--- src/rtl/rs485_poll_sched_pkg.sv ---
// Shared types and constants for the RS-485 master poll scheduler.
// Holds the FSM state encoding, poll header and counter widths.
package rs485_pkg;

   localparam int unsigned ID_W   = 3;
   localparam int unsigned US_W   = 8;
   localparam int unsigned BCNT_W = 4;

   localparam logic [4:0] POLL_HDR = 5'b10100;

   typedef enum logic [2:0] {
      S_IDLE,
      S_SYNC,
      S_PRE,
      S_SEND,
      S_POST,
      S_WAIT,
      S_NEXT
   } state_e;

   // Poll byte carries the slave ID in its low bits.
   function automatic logic [7:0] poll_byte(input logic [ID_W-1:0] id);
      return {POLL_HDR, id};
   endfunction

endpackage

--- src/rtl/rs485_poll_sched_us_timer.sv ---
// Loadable microsecond down-counter shared by every timed scheduler phase.
// Decrements on pulse_i only; zero_c flags an exhausted count.
module us_timer
   import rs485_pkg::*;
(
   input  logic            clk_i,
   input  logic            rst_i,
   input  logic            pulse_i,
   input  logic            load_i,
   input  logic [US_W-1:0] load_val_i,
   output logic            zero_c
);

   logic [US_W-1:0] cnt_q;

   // A load in the same cycle as a strobe wins; the strobe is not counted.
   always_ff @(posedge clk_i) begin
      if (rst_i) begin
         cnt_q <= '0;
      end else if (load_i) begin
         cnt_q <= load_val_i;
      end else if (pulse_i && (cnt_q != '0)) begin
         cnt_q <= cnt_q - US_W'(1);
      end
   end

   assign zero_c = (cnt_q == '0);

endmodule

--- src/rtl/rs485_poll_sched.sv ---
// RS-485 master frame scheduler: sync pulse, then poll/response per enabled slave.
// Optional RS485_RETRY_EN re-polls a silent slave once before flagging its timeout.
module rs485_poll_sched
   import rs485_pkg::*;
#(
   parameter int unsigned N_SLAVE   = 4,
   parameter int unsigned SYN_US    = 10,
   parameter int unsigned GUARD_US  = 5,
   parameter int unsigned TMO_US    = 200,
   parameter int unsigned RSP_BYTES = 4
) (
   input  logic               clk_sys,
   input  logic               rst,
   input  logic               pulse_us,
   input  logic               start,
   input  logic [N_SLAVE-1:0] slave_en,
   output logic               tx_ctrl,
   output logic               tx_syn,
   output logic               tx_req,
   output logic [7:0]         tx_data,
   input  logic               tx_done,
   input  logic               rx_valid,
   input  logic [7:0]         rx_data,
   output logic               rsp_valid,
   output logic [7:0]         rsp_data,
   output logic [ID_W-1:0]    rsp_id,
   output logic               busy,
   output logic [N_SLAVE-1:0] tmo_mask,
   output logic               frame_done
);

   state_e               state_q;
   logic [N_SLAVE-1:0]   pend_q;
   logic [N_SLAVE-1:0]   cur_oh_q;
   logic [ID_W-1:0]      cur_id_q;
   logic [BCNT_W-1:0]    byte_cnt_q;
   logic                 tx_ctrl_q;
   logic                 tx_syn_q;
   logic                 tx_req_q;
   logic [7:0]           tx_data_q;
   logic                 rsp_valid_q;
   logic [7:0]           rsp_data_q;
   logic                 busy_q;
   logic [N_SLAVE-1:0]   tmo_mask_q;
   logic                 frame_done_q;

   logic                 found_c;
   logic [ID_W-1:0]      next_id_c;
   logic [N_SLAVE-1:0]   next_oh_c;
   logic                 tmr_load_c;
   logic [US_W-1:0]      tmr_val_c;
   logic                 tmr_zero_c;
   logic                 tmr_exp_c;
   logic                 retry_now_c;
   logic                 last_byte_c;

`ifdef RS485_RETRY_EN
   logic                 retry_q;
   assign retry_now_c = !retry_q;
`else
   assign retry_now_c = 1'b0;
`endif

   assign tmr_exp_c   = pulse_us && tmr_zero_c;
   assign last_byte_c = (byte_cnt_q == BCNT_W'(RSP_BYTES - 1));

   // Lowest still-pending ID; served IDs are removed from pend_q.
   always_comb begin
      found_c   = 1'b0;
      next_id_c = '0;
      next_oh_c = '0;
      for (int i = int'(N_SLAVE) - 1; i >= 0; i--) begin
         if (pend_q[i]) begin
            found_c   = 1'b1;
            next_id_c = ID_W'(i);
            next_oh_c = N_SLAVE'(1) << i;
         end
      end
   end

   // Timer is loaded on every entry into a timed phase and on each response byte.
   always_comb begin
      tmr_load_c = 1'b0;
      tmr_val_c  = '0;
      case (state_q)
         S_IDLE: begin
            if (start && (slave_en != '0)) begin
               tmr_load_c = 1'b1;
               tmr_val_c  = US_W'(SYN_US - 1);
            end
         end
         S_NEXT: begin
            if (found_c) begin
               tmr_load_c = 1'b1;
               tmr_val_c  = US_W'(GUARD_US - 1);
            end
         end
         S_SEND: begin
            if (tx_done) begin
               tmr_load_c = 1'b1;
               tmr_val_c  = US_W'(GUARD_US - 1);
            end
         end
         S_POST: begin
            if (tmr_exp_c) begin
               tmr_load_c = 1'b1;
               tmr_val_c  = US_W'(TMO_US - 1);
            end
         end
         S_WAIT: begin
            if (rx_valid) begin
               tmr_load_c = 1'b1;
               tmr_val_c  = US_W'(TMO_US - 1);
            end else if (tmr_exp_c && retry_now_c) begin
               tmr_load_c = 1'b1;
               tmr_val_c  = US_W'(GUARD_US - 1);
            end
         end
         default: begin
         end
      endcase
   end

   us_timer u_timer (
      .clk_i      (clk_sys),
      .rst_i      (rst),
      .pulse_i    (pulse_us),
      .load_i     (tmr_load_c),
      .load_val_i (tmr_val_c),
      .zero_c     (tmr_zero_c)
   );

   always_ff @(posedge clk_sys) begin
      if (rst) begin
         state_q      <= S_IDLE;
         pend_q       <= '0;
         cur_oh_q     <= '0;
         cur_id_q     <= '0;
         byte_cnt_q   <= '0;
         tx_ctrl_q    <= 1'b0;
         tx_syn_q     <= 1'b0;
         tx_req_q     <= 1'b0;
         tx_data_q    <= '0;
         rsp_valid_q  <= 1'b0;
         rsp_data_q   <= '0;
         busy_q       <= 1'b0;
         tmo_mask_q   <= '0;
         frame_done_q <= 1'b0;
`ifdef RS485_RETRY_EN
         retry_q      <= 1'b0;
`endif
      end else begin
         rsp_valid_q  <= 1'b0;
         frame_done_q <= 1'b0;
         case (state_q)
            S_IDLE: begin
               if (start) begin
                  pend_q     <= slave_en;
                  tmo_mask_q <= '0;
                  if (slave_en != '0) begin
                     busy_q    <= 1'b1;
                     tx_ctrl_q <= 1'b1;
                     tx_syn_q  <= 1'b1;
                     state_q   <= S_SYNC;
                  end else begin
                     frame_done_q <= 1'b1;
                  end
               end
            end
            S_SYNC: begin
               if (tmr_exp_c) begin
                  tx_syn_q <= 1'b0;
                  state_q  <= S_NEXT;
               end
            end
            S_NEXT: begin
               if (found_c) begin
                  pend_q     <= pend_q & ~next_oh_c;
                  cur_oh_q   <= next_oh_c;
                  cur_id_q   <= next_id_c;
                  tx_data_q  <= poll_byte(next_id_c);
                  byte_cnt_q <= '0;
                  tx_ctrl_q  <= 1'b1;
`ifdef RS485_RETRY_EN
                  retry_q    <= 1'b0;
`endif
                  state_q    <= S_PRE;
               end else begin
                  frame_done_q <= 1'b1;
                  busy_q       <= 1'b0;
                  tx_ctrl_q    <= 1'b0;
                  state_q      <= S_IDLE;
               end
            end
            S_PRE: begin
               if (tmr_exp_c) begin
                  tx_req_q <= 1'b1;
                  state_q  <= S_SEND;
               end
            end
            S_SEND: begin
               if (tx_done) begin
                  tx_req_q <= 1'b0;
                  state_q  <= S_POST;
               end
            end
            S_POST: begin
               if (tmr_exp_c) begin
                  tx_ctrl_q <= 1'b0;
                  state_q   <= S_WAIT;
               end
            end
            S_WAIT: begin
               // A byte arriving on the final strobe beats the timeout.
               if (rx_valid) begin
                  rsp_valid_q <= 1'b1;
                  rsp_data_q  <= rx_data;
                  byte_cnt_q  <= byte_cnt_q + BCNT_W'(1);
                  if (last_byte_c) begin
                     state_q <= S_NEXT;
                  end
               end else if (tmr_exp_c) begin
                  if (retry_now_c) begin
`ifdef RS485_RETRY_EN
                     retry_q    <= 1'b1;
`endif
                     byte_cnt_q <= '0;
                     tx_ctrl_q  <= 1'b1;
                     state_q    <= S_PRE;
                  end else begin
                     tmo_mask_q <= tmo_mask_q | cur_oh_q;
                     state_q    <= S_NEXT;
                  end
               end
            end
            default: begin
               state_q <= S_IDLE;
            end
         endcase
      end
   end

   assign tx_ctrl    = tx_ctrl_q;
   assign tx_syn     = tx_syn_q;
   assign tx_req     = tx_req_q;
   assign tx_data    = tx_data_q;
   assign rsp_valid  = rsp_valid_q;
   assign rsp_data   = rsp_data_q;
   assign rsp_id     = cur_id_q;
   assign busy       = busy_q;
   assign tmo_mask   = tmo_mask_q;
   assign frame_done = frame_done_q;

endmodule

--- config.mk ---
export PLATFORM = ihp-sg13g2
export DESIGN_NAME = rs485_poll_sched
export DESIGN_NICKNAME = d
export VERILOG_FILES = /design/src/rtl/rs485_poll_sched_pkg.sv /design/src/rtl/rs485_poll_sched_us_timer.sv /design/src/rtl/rs485_poll_sched.sv
export SDC_FILE = /design/constraint.sdc
export NUM_CORES = 1
export LEC_CHECK = 0
export BUFFER_PORTS_ARGS = -buffer_cell sg13g2_buf_2
export CORE_ASPECT_RATIO = 0.7
export CORE_UTILIZATION = 52
export CTS_BUF_LIST = sg13g2_buf_8
export DETAILED_ROUTE_END_ITERATION = 16
export PLACE_DENSITY = 0.77
export SYNTH_ARGS = -nofsm -noshare
export SYNTH_HDL_FRONTEND = slang
export SYNTH_SLANG_ARGS = --single-unit
export TNS_END_PERCENT = 100
--- constraint.sdc ---
create_clock -name clk_sys -period 2 [get_ports clk_sys]
set_clock_uncertainty 0.15 [all_clocks]
set_input_delay 0.1 -clock clk_sys [delete_from_list [all_inputs] [get_ports clk_sys]]
set_output_delay 0.1 -clock clk_sys [all_outputs]
set_load 0.02 [all_outputs]
### Yosys cells after proc, flatten, opt, wreduce, memory -nomap -nowiden

Index checks and enable logic that the tools add are counted.

| cells by class | value |
|---|---|
| add/subtract/negate cells | 2 |
| multiply operators | 0 |
| div/mod/pow operators | 0 |
| $lt $le $gt $ge | 0 |
| eq/ne operators | 19 |
| shifts and indexed selects | 0 |
| muxes and demuxes | 60 |
| bitwise operators | 4 |
| reduce and logical (&&, ||, !) cells | 25 |

Operators by type and width:

| operator | number |
|---|---|
| 4-bit two-way mux | 12 |
| 8-bit case mux with 5 select lines | 1 |
| 3-bit two-way mux | 13 |
| 8-bit two-way mux | 4 |
| 4-bit case mux with 2 select lines | 3 |
| 2-bit != test, second input constant | 11 |
| 3-bit case mux with 7 select lines | 1 |
| 1-bit two-way mux | 18 |
| 4-bit AND reduction | 4 |
| 2-bit nonzero test | 6 |
| 3-bit equality test, second input constant | 3 |
| 3-bit AND reduction | 3 |
| 8-bit zero test | 1 |
| 1-bit case mux with 2 select lines | 4 |
| 8-bit nonzero test | 1 |
| 8-bit by 1-bit subtractor with 8-bit output, second input constant | 1 |
| 3-bit by 2-bit equality test with 1-bit output, second input constant | 2 |
| 6-bit AND reduction | 1 |
| 1-bit case mux with 5 select lines | 1 |
| 4-bit by 1-bit adder with 4-bit output, second input constant | 1 |
| 4-bit AND | 1 |
| 4-bit by 2-bit equality test with 1-bit output, second input constant | 1 |
| 2-bit two-way mux | 2 |
| 4-bit NOT | 1 |
| 11 further kinds | 14 |

| word-level totals | value |
|---|---|
| register bits after elaboration | 48 |
| latch bits | 0 |
| RAM bits | 0 |
| ROM bits | 0 |
| input port bits | 18 |
| output and inout port bits | 29 |
| logic and storage cells | 125 |
| memories kept | 0 |

### Depth between registers and ports, before layout

Gate-level depths: netlist of the first run.

| logic depth | value |
|---|---|
| depth in word-level cells | 8 |
| depth in mapped cells | 8 |
| depth with buffers taken out | 6 |

### Hierarchy

A second synthesis of the first run with hierarchy kept.

| second synthesis, totals | value |
|---|---|
| cell total of the unflattened synthesis | 274 |
| area, all modules | 4,294.3 um^2 |

By module, submodules not included:

| module | times used | cells each | area each (um^2) | seq. area each (um^2) |
|---|---|---|---|---|
| rs485_poll_sched | 1 | 211 | 3,381.7 | 1,763.6 |
| us_timer | 1 | 63 | 912.6 | 391.9 |

### Worst setup path before layout of the first run

OpenSTA, ideal clock, no wires.

| path | value |
|---|---|
| path type | register to register |
| start | reg state_q[1] |
| end | reg u_timer.cnt_q[6] |
| setup time | 0.127 ns |
| data arrival time | 1.108 ns |
| required time | 1.723 ns |
| path slack | 0.615 ns |
| stages on the path, launching flop included | 9 |
| path buffers | 2 |
| period minus slack after synthesis | 1.385 ns |
| cell sequence | dfrbpq_1 > buf_8 > nand3b_1 > buf_4 > a21o_2 > nand3_1 > or4_2 > a21o_2 > a22oi_1 |

| on the way | value |
|---|---|
| word-level cells in the longest chain between the ends | 3 |
| elaborated cells between the ends (all ways) | 9 |
| those cells by class | eq/ne: 4; mux: 3; reduce/logical: 2 |

RTL lines:

| element | RTL line | text |
|---|---|---|
| start: declaration | rs485_poll_sched.sv:32 | `state_e state_q;` |
| start signal: assignment | rs485_poll_sched.sv:135 | `state_q <= S_IDLE;` |
| start signal: assignment | rs485_poll_sched.sv:164 | `state_q <= S_SYNC;` |
| start signal: assignment | rs485_poll_sched.sv:173 | `state_q <= S_NEXT;` |
| 3-bit equality test (tied with other cells) | rs485_poll_sched.sv:85 | `case (state_q)` |
| 8-bit case mux with 5 select lines or 1-bit case mux with 5 select lines (tied branches) | rs485_poll_sched.sv:85 |  |
| 8-bit two-way mux or 2-bit nonzero test (tied branches) | n/a |  |
| end signal: assignment | rs485_poll_sched_us_timer.sv:21 | `cnt_q <= load_val_i;` |
| end signal: assignment | rs485_poll_sched_us_timer.sv:23 | `cnt_q <= cnt_q - US_W'(1);` |
| end: declaration | rs485_poll_sched_us_timer.sv:14 | `logic [US_W-1:0] cnt_q;` |

Parallel ways exist; a longest one is shown, timed or not.
A chain may end at the register's enable or synchronous reset.

### Worst setup path in the final report of the first run

| path | value |
|---|---|
| start | reg state_q[2] |
| end | reg u_timer.cnt_q[1] |

Same word-level chain as after synthesis.

==> flow_summary.toml, run 1 <==
[setup_path]
start_kind = "flop"
rr_startpoint = "state_q[2]$_SDFFE_PP0P_"
path_max_fanout = 8
ff2ff_path_depth = 7
critical_path_class = "flop to flop"
crit_start = "state_q[2]$_SDFFE_PP0P_"
crit_path_frequent_cell = "nand3b_1"
regToRegSetupSlack_ns = 0.25
end_kind = "flop"
path_cells = "buf_1, nand3b_1, a21o_2, nand3_1, nand3b_1, a21o_1, a22oi_1"
worstPathRequired_ns = 1.90
critical_path_arrival_ns = 1.65
slowest_delay_ns = 0.29
cpMaxStageDelayCell = "nand3b_1"

[drt]
wl_metal4_um = 222
detail-route-antenna-nets = 0
drt_first_iter_violations = 133
first_pass_iters = 4
drc = 0
wl_metal3_mm = 3.89
wl_per_cell_um = 22.1
wirelength_mm = 8.41
num_vias = 2170
wl_metal2_mm = 4.30
drt-vias-per-instance = 5.71

[global_route]
grt_overflow_total = 0
grt_pass1_vias = 2262
grt_max_degree = 9
grt_pass1_wl_mm = 13.6
track_usage_pct = 7.66
grt_antenna_before_repair = 0

[logic_synthesis]
syn_inst = 273
synth_top_area_share_pct = 51.1
avgSynthCellArea_um2 = 15.4
synth_cell_type_count = 32
synth.most_common_cell = "dfrbpq_1"
synth_top_cell_by_area = "dfrbpq_1"
yosysSeqAreaShare_pct = 51.1
yosysWarnings = 1
synth_flop_cell = "dfrbpq_1"
yosys-top-cells-area = "dfrbpq_1, a21oi_1, nor2_1"
synth_commonest_cells = "dfrbpq_1, a21oi_1, nor2_1, nand2_1, buf_1"
syn_area_um2 = 4220
ys_ff_latch = 44

[worst_hold_path]
min_from = "slave_en[0]"
hold_depth = 3
hp-class = "input port to flop"

[clock_network]
numClockSinks = 44
cts_buffer_depth = 2
clk_latency_ns = 0.17
clkTransAtPathRegs_ns = 0.03
cts_made_buffers = 9
htreeDepth = 3
cts_tree = "done"
root_buffer = "buf_8"
cts_setup_buffers = 0

[cells_and_area]
final_nets = 396
drive_gt1_share_pct = 15.3
final_cell_area_um2 = 5300
synthToLayoutAreaGrowth_pct = 25.7
antenna_cells = 0

[sta]
setup_viol = 0
max_slew_margin_pct = 86.4
rsz0062_at_grt = "no"
final-hold-violation-count = 0
worst_slew_pin_slew_ns = 0.340
timing.final.crit_share_pct = 87.4
drv_fanout = 0
finalCriticalPeriod_ns = 1.75
fmax_mhz = 572
setup_tns_ns = 0
slew_viol_final = 0

[placed_design]
dpl_cell_area_um2 = 4860
hpwl_mm = 6.22
io_buffers = 41
gp_congestion = 0.510

[run]
max_cap_viol_count = 0

[floorplan]
fp.dieW_um = 143
taps = 0
dieArea_um2 = 15700
pin_count = 47
core_um2 = 7690
rows = 19
die_h_um = 110
initial_utilization_pct = 54.9

[power_and_ir_drop]
power_density_nw_per_um2 = 466
vdd_drop_max_v = 0.00452
p_leak_nw = 174

[outcome]
status = "completed"
[stage by stage]
step                utilization, %  hold slack [ns]  setup WS (ns)  total power [mW]  instances
floorplan                        -           0.0558          0.615              1.76        320
global placement              63.2            0.120          0.427              1.89        354
detailed placement            63.2            0.123          0.295              1.89        354
CTS                           69.0           0.0249          0.294              2.47        380
global route                  69.0           0.0239          0.155              2.58        380
finish                        69.0           0.0302          0.252              2.47        380
[placed cells by master, fill, tap and decap left out, drive strengths merged, types with 7 or more instances in the layout]
master       instances
buf                 65
dfrbpq              44
tiehi               44
a21oi               35
nor2                33
nand2               30
nor3                19
o21ai               18
inv                 13
dlygate4sd3         13
nor2b                7
nor4                 7
a22oi                7
[critical path: cells and delay by family, from the launching register on]
family                 cells  cell delay [ns]
AND/OR/NAND/NOR            3             0.56
AO/OA/AOI/OAI              3             0.49
flip-flops                 1             0.26
buffers and inverters      1             0.16
[report_power, final]
group          internal, mW  total [mW]  switching (mW)
clock network         0.336       0.554           0.218
registers              1.32        1.39          0.0619
logic                 0.218       0.528           0.310
[state kept, by name, indices dropped and copies added, names as in the netlist]
| name | cells |
|---|---|
| rsp_data | 8 |
| u_timer.cnt_q | 8 |
| byte_cnt_q | 4 |
| cur_oh_q | 4 |
| pend_q | 4 |
| tmo_mask | 4 |
| state_q | 3 |
| tx_data | 2 |
| busy | 1 |
| frame_done | 1 |
| rsp_id | 1 |
| rsp_valid | 1 |
| tx_ctrl | 1 |
| tx_req | 1 |
| tx_syn | 1 |
[cell type report]
type                            count  area [um2]
Multi-Input combinational cell    196        1810
Inverter                            9        49.0
Clock inverter                      4        21.8
Tie cell                           49         356
Clock buffer                        9         212
Sequential cell                    44        2160
Fill cell                         395        2390
Timing Repair Buffer               69         695
[metal layers]
| metal | share of wire [%] | global-route usage (%) | up-vias |
|---|---|---|---|
| Metal1 | - | - | 1133 |
| Metal2 | 51 | 18.4 | 993 |
| Metal3 | 46 | 12.8 | 44 |
| Metal4 | 2.6 | 0 | 0 |
| Metal5 | 0 | 0 | - |
[path summary, 6_finish.rpt]
check / to
max: u_timer.cnt_q[1]$_SDFFE_PP0P_
min reg2reg: tmo_mask[2]$_SDFFE_PP0P_
max reg2reg: u_timer.cnt_q[1]$_SDFFE_PP0P_
min: pend_q[0]$_SDFFE_PP0P_
[kinds of logic after synthesis]
family | count (synthesis) | share of synthesized area (%)
simple gates | 125 | 26.1
flops | 44 | 51.1
buf+inv | 31 | 5.55
other cells | 2 | 0.344
compound gates | 67 | 15.5
xor+xnor | 4 | 1.38
[repair_timing]
action                                 CTS  global route
hold buffers                            13             0
endpoints found under the hold margin   15             0
resized for setup                        0             0
No activity file was read; power rests on OpenSTA's default activity.
==> run 2: changes to the inputs <==
--- a/config.mk
+++ b/config.mk
@@ -5,12 +5,15 @@
 export SDC_FILE = /design/constraint.sdc
 export NUM_CORES = 1
 export LEC_CHECK = 0
+export ABC_AREA = 1
 export BUFFER_PORTS_ARGS = -buffer_cell sg13g2_buf_2
+export CAP_MARGIN = 25
 export CORE_ASPECT_RATIO = 0.7
 export CORE_UTILIZATION = 52
 export CTS_BUF_LIST = sg13g2_buf_8
 export DETAILED_ROUTE_END_ITERATION = 16
 export PLACE_DENSITY = 0.77
+export RECOVER_POWER = 100
 export SYNTH_ARGS = -nofsm -noshare
 export SYNTH_HDL_FRONTEND = slang
 export SYNTH_SLANG_ARGS = --single-unit
==> run 2 against run 1 <==
  * Critical path depth increased by 2
  * Critical endpoint is now u_timer.cnt_q[0]$_SDFFE_PP0P_
  * Worst hold slack got worse by 0.019 ns
  * Power increased by 16%
  * Utilization decreased by 0.73 points
  * Final area decreased by 1.1%
  * Via count decreased by 2.6%
  * Sequential power increased by 6%
  * Largest cell class unchanged
  * Register-to-register slack got worse by 0.04 ns
  * Clock-buffer cell count unchanged
  * Largest power group unchanged
  * Die area unchanged
==> flow_summary.toml, run 2 <==
[outcome]
status = "completed"

[drt]
detail-route-antenna-nets = 0
first_pass_iters = 4
wl_metal2_mm = 3.93
wirelength_mm = 7.98
num_vias = 2114
drt-vias-per-instance = 5.21
wl_per_cell_um = 19.6
drc = 0
wl_metal3_mm = 3.86
drt_first_iter_violations = 114
wl_metal4_um = 180

[setup_path]
regToRegSetupSlack_ns = 0.21
critical_path_arrival_ns = 1.69
slowest_delay_ns = 0.37
rr_startpoint = "u_timer.cnt_q[0]$_SDFFE_PP0P_"
end_kind = "flop"
crit_start = "u_timer.cnt_q[0]$_SDFFE_PP0P_"
start_kind = "flop"
critical_path_class = "flop to flop"
cp_top_family = "simple AND/OR/NAND/NOR gates"
path_cells = "nor2_2, nand3_1, nor3_2, nand4_1, nand2_2, nor3_2, nand2b_1, nand2_1, nor2b_1"
path_max_fanout = 8
crit_path_frequent_cell = "nor3_2"
worst-path-buf-inv = 0
worstPathRequired_ns = 1.90
cpMaxStageDelayCell = "nand4_1"

[clock_network]
numClockSinks = 44
cts_tree = "done"
root_buffer = "buf_8"
clk_latency_ns = 0.17
clkTransAtPathRegs_ns = 0.03
htreeDepth = 3
cts_buffer_depth = 2
cts_resized = 0
cts_made_buffers = 9

[sta]
drv_fanout = 0
worst_slew_pin_slew_ns = 0.372
fin_hold_ws_ns = 0.0111
final-hold-violation-count = 0
setup_tns_ns = 0
slew_viol_final = 0
fmax_mhz = 558
timing.final.crit_share_pct = 89.6
max_slew_margin_pct = 85.2
fin_ws_ns = 0.208
rsz0062_at_grt = "no"
finalCriticalPeriod_ns = 1.79
setup_viol = 0

[logic_synthesis]
synth.most_common_cell = "nor2_1"
synth_top_area_share_pct = 51.1
yosys-top-cells-area = "dfrbpq_1, a21oi_1, nor2_1"
synth_flop_cell = "dfrbpq_1"
synth_top_cell_by_area = "dfrbpq_1"
avgSynthCellArea_um2 = 14.1
ys_ff_latch = 44
yosysSeqAreaShare_pct = 51.1
synth_commonest_cells = "nor2_1, dfrbpq_1, nand2_1, inv_1, a21oi_1"
syn_inst = 298
syn_area_um2 = 4220
yosysWarnings = 1
synth_cell_type_count = 24

[cells_and_area]
final_cell_mix = "nor2_1, nand2_1, dfrbpq_1, tiehi, inv_1"
synthToLayoutAreaGrowth_pct = 24.4
final_common_cell = "nor2_1"
final_nets = 422
drive_gt1_share_pct = 7.88
antenna_cells = 0
fillers = 388

[floorplan]
taps = 0
die_h_um = 110
dieArea_um2 = 15700
core_um2 = 7690
initial_utilization_pct = 54.9
rows = 19
pin_count = 47
fp.dieW_um = 143

[global_route]
track_usage_pct = 7.23
grt_max_degree = 9
grt_pass1_vias = 2184
grt_antenna_before_repair = 0
grt_overflow_total = 0
grt_pass1_wl_mm = 12.8

[power_and_ir_drop]
pwr-share-comb_pct = 29.0
clkPwrFrac_pct = 19.6
sw_frac_of_total_pct = 28.8
p_int_mw = 2.04
p_total_mw = 2.87
p_sw_uw = 828
p_seq_share_pct = 51.4
vdd_drop_max_v = 0.00842
p_leak_nw = 179
power_density_nw_per_um2 = 547

[worst_hold_path]
hp-class = "input port to flop"
min_from = "slave_en[0]"

[placed_design]
gp_congestion = 0.504
post-place-ws_ns = 0.214
hpwl_mm = 6.16
io_buffers = 41

[run]
max_cap_viol_count = 0
-- run 2: stage by stage --
step	area (um2)	util [%]	std cells
after floorplan	4560	-	345
after global placement	4880	63.5	381
after detailed placement	4880	63.5	381
after CTS	5300	68.9	405
after global routing	5250	68.2	406
final	5250	68.2	406
-- run 2: layer usage --
metal | part of all wire [%] | vias up | track usage [%]
Metal5 | 0 | - | 0
Metal4 | 2.3 | 0 | 0
Metal3 | 48 | 45 | 12.6
Metal2 | 49 | 910 | 16.7
Metal1 | - | 1159 | -
-- run 2: power groups by stage --
stage          Clock, mW  Sequential [mW]  Combinational (mW)
2_1_floorplan          0             1.48               0.629
3_3_place_gp           0             1.48               0.786
3_5_place_dp           0             1.49               0.811
4_1_cts            0.569             1.48               0.829
5_1_grt            0.610             1.49               0.945
6_report           0.563             1.48               0.831
-- run 2: final cells by class --
class | instances | area [um2] | area share, %
inverter | 38 | 207 | 3.94
clock inverter | 4 | 21.8 | 0.415
clock buffer | 9 | 212 | 4.05
tie | 49 | 356 | 6.78
sequential | 44 | 2160 | 41.1
timing repair buffer | 65 | 602 | 11.5
multi-input combinational | 197 | 1690 | 32.2
-- run 2: timing repair --
action                                  4_1_cts  5_1_grt
endpoints found under the setup margin        0        3
setup buffers                                 0        1
hold buffers                                 11        0
endpoints found under the hold margin        11        0
-- run 2: final timing paths --
check        cells after the start                            end
max                              9  u_timer.cnt_q[0]$_SDFFE_PP0P_
min                              3         pend_q[0]$_SDFFE_PP0P_
max reg2reg                      9  u_timer.cnt_q[0]$_SDFFE_PP0P_
min reg2reg                      2       rsp_data[7]$_SDFFE_PP0P_
-- run 2: kinds of logic (layout without fill, tap and decap cells) --
group           count (synthesis)  in the layout  share of synthesized area, %
flops                          44             44                          51.1
xor+xnor                        4              4                          1.38
buf+inv                        55            116                          8.09
other cells                     2             49                         0.344
simple gates                  130            130                          25.2
compound gates                 63             63                          13.9
-- run 2: worst reg2reg max path, stage delays in order, from the launching register on --
cell,delay (ns)
dfrbpq_1,0.20
nor2_2,0.10
nand3_1,0.20
nor3_2,0.20
nand4_1,0.38
nand2_2,0.15
nor3_2,0.12
nand2b_1,0.07
nand2_1,0.05
nor2b_1,0.06
==> run 3: changes to the inputs <==
--- a/config.mk
+++ b/config.mk
@@ -8,11 +8,13 @@
 export ABC_AREA = 1
 export BUFFER_PORTS_ARGS = -buffer_cell sg13g2_buf_2
 export CAP_MARGIN = 25
+export CELL_PAD_IN_SITES_DETAIL_PLACEMENT = 1
+export CELL_PAD_IN_SITES_GLOBAL_PLACEMENT = 2
 export CORE_ASPECT_RATIO = 0.7
-export CORE_UTILIZATION = 52
+export CORE_UTILIZATION = 36
 export CTS_BUF_LIST = sg13g2_buf_8
 export DETAILED_ROUTE_END_ITERATION = 16
-export PLACE_DENSITY = 0.77
+export PLACE_DENSITY_LB_ADDON = 0.1
 export RECOVER_POWER = 100
 export SYNTH_ARGS = -nofsm -noshare
 export SYNTH_HDL_FRONTEND = slang
==> run 3 against run 2 <==
  * Routed wire length up 10%
  * Sequential power about the same
  * Die area up 31%
  * Global-route usage down 1.1 points
  * Clock-buffer cell count unchanged
  * Sequential share of layout area down 0.38 points
  * Critical path type unchanged
==> flow_summary.toml, run 3 (same netlist as run 2, synthesis figures left out) <==
[outcome]
status = "completed"

[sta]
worst_slew_pin_slew_ns = 0.388
fin_ws_ns = 0.243
final-hold-violation-count = 0
fin_hold_ws_ns = 0.0119
setup_tns_ns = 0
drv_fanout = 0
timing.final.crit_share_pct = 87.9
slew_viol_final = 0
finalCriticalPeriod_ns = 1.76
rsz0062_at_grt = "no"
max_slew_margin_pct = 84.5
fmax_mhz = 569
setup_viol = 0

[floorplan]
taps = 0
rows = 23
die_h_um = 126
fp.dieW_um = 164
core_um2 = 11200
initial_utilization_pct = 37.7
dieArea_um2 = 20600
pin_count = 47

[placed_design]
hpwl_mm = 7.00
post-place-ws_ns = 0.150
gp_congestion = 0.464
io_buffers = 41

[drt]
detail-route-antenna-nets = 0
drt-vias-per-instance = 5.18
first_pass_iters = 4
drc = 0
wirelength_mm = 8.79
drt_first_iter_violations = 75
num_vias = 2125
wl_per_cell_um = 21.4

[global_route]
grt_antenna_before_repair = 0
grt_pass1_vias = 2359
grt_overflow_total = 0
grt_max_degree = 9
track_usage_pct = 6.10
grt_pass1_wl_mm = 14.1

[cells_and_area]
antenna_cells = 0
synthToLayoutAreaGrowth_pct = 25.6
fin_util_pct = 47.3
final_common_cell = "nor2_1"
final_cell_mix = "nor2_1, dfrbpq_1, tiehi, nand2_1, inv_1"
fillers = 835
final_nets = 426
drive_gt1_share_pct = 8.54

[clock_network]
cts_resized = 0
numClockSinks = 44
clkTransAtPathRegs_ns = 0.03
cts_tree = "done"
clk_latency_ns = 0.17
root_buffer = "buf_8"
cts_buffer_depth = 2
cts_made_buffers = 9
htreeDepth = 3

[setup_path]
worst-path-buf-inv = 1
path_max_fanout = 8
critical_path_arrival_ns = 1.65
cpMaxStageDelayCell = "nor3_2"
worstPathRequired_ns = 1.89
slowest_delay_ns = 0.24
end_kind = "flop"
start_kind = "flop"
path_cells = "inv_1, nand2_2, nor2_1, nand2_1, nand2_1, nand2_2, nor2_2, nand2_2, nor3_2, nand2_1, a21oi_1"
critical_path_class = "flop to flop"
cp_top_family = "simple AND/OR/NAND/NOR gates"

[power_and_ir_drop]
p_total_mw = 2.89
vdd_drop_max_v = 0.00418
p_int_mw = 2.05
power_density_nw_per_um2 = 547
clkPwrFrac_pct = 19.8
pwr-share-comb_pct = 29.6
p_seq_share_pct = 50.6
sw_frac_of_total_pct = 29.2
p_sw_uw = 845
p_leak_nw = 348

[worst_hold_path]
hp-class = "input port to flop"

[run]
max_cap_viol_count = 0
==> run 3: cell count changes in the layout (fill, tap and decap cells not counted), sizes merged <==
cell / delta
buf: +3
dlygate4sd3: +1
==> run 3: area by class of cell <==
type                    instances  area, um2  share of cell area (%)
flip-flops and latches         44       2160                    40.7
repair buffers                 69        640                    12.1
inverters                      38        207                    3.91
multi-input cells             197       1700                    32.1
clock inverters                 4       21.8                   0.411
tie cells                      49        356                    6.72
clock buffers                   9        212                    4.01
==> run 3: worst reg2reg max path, stage by stage, from the launching register on <==
cell	delay, ns
dfrbpq_1	0.19
inv_1	0.06
nand2_2	0.10
nor2_1	0.10
nand2_1	0.09
nand2_1	0.12
nand2_2	0.12
nor2_2	0.13
nand2_2	0.14
nor3_2	0.24
nand2_1	0.10
a21oi_1	0.09
==> run 3: what timing repair did <==
item,CTS,global route
setup buffers,0,2
endpoints found under the hold margin,15,0
hold buffers,12,0
endpoints found under the setup margin,0,7
==> run 3: worst paths after layout <==
path | start | end | slack (ns) | cells after the start
min | slave_en[3] | pend_q[3]$_SDFFE_PP0P_ | 0.01 | 3
max | pend_q[0]$_SDFFE_PP0P_ | u_timer.cnt_q[2]$_SDFFE_PP0P_ | 0.24 | 11
min reg2reg | tmo_mask[3]$_SDFFE_PP0P_ | tmo_mask[3]$_SDFFE_PP0P_ | 0.13 | 2
max reg2reg | pend_q[0]$_SDFFE_PP0P_ | u_timer.cnt_q[2]$_SDFFE_PP0P_ | 0.24 | 11
==> run 3: power groups by stage <==
stage                     Combinational [mW]  Sequential, mW  Clock [mW]
after floorplan                        0.629            1.48           0
after detailed placement               0.847            1.48           0
after global placement                 0.845            1.48           0
after CTS                              0.866            1.47       0.592
final                                  0.857            1.47       0.572
after global routing                   0.979            1.48       0.626
==> run 3: routing by layer <==
layer	routed length, um	track usage [%]	vias up
Metal5	0	0	-
Metal4	8	0	0
Metal3	4500	11.0	4
Metal2	4290	13.5	956
Metal1	-	-	1165
==> run 3: through the flow <==
| step | instance area [um2] | instances |
|---|---|---|
| after floorplan | 4560 | 345 |
| after global placement | 4900 | 383 |
| after detailed placement | 4900 | 383 |
| after CTS | 5330 | 408 |
| after global routing | 5290 | 410 |
| final | 5290 | 410 |
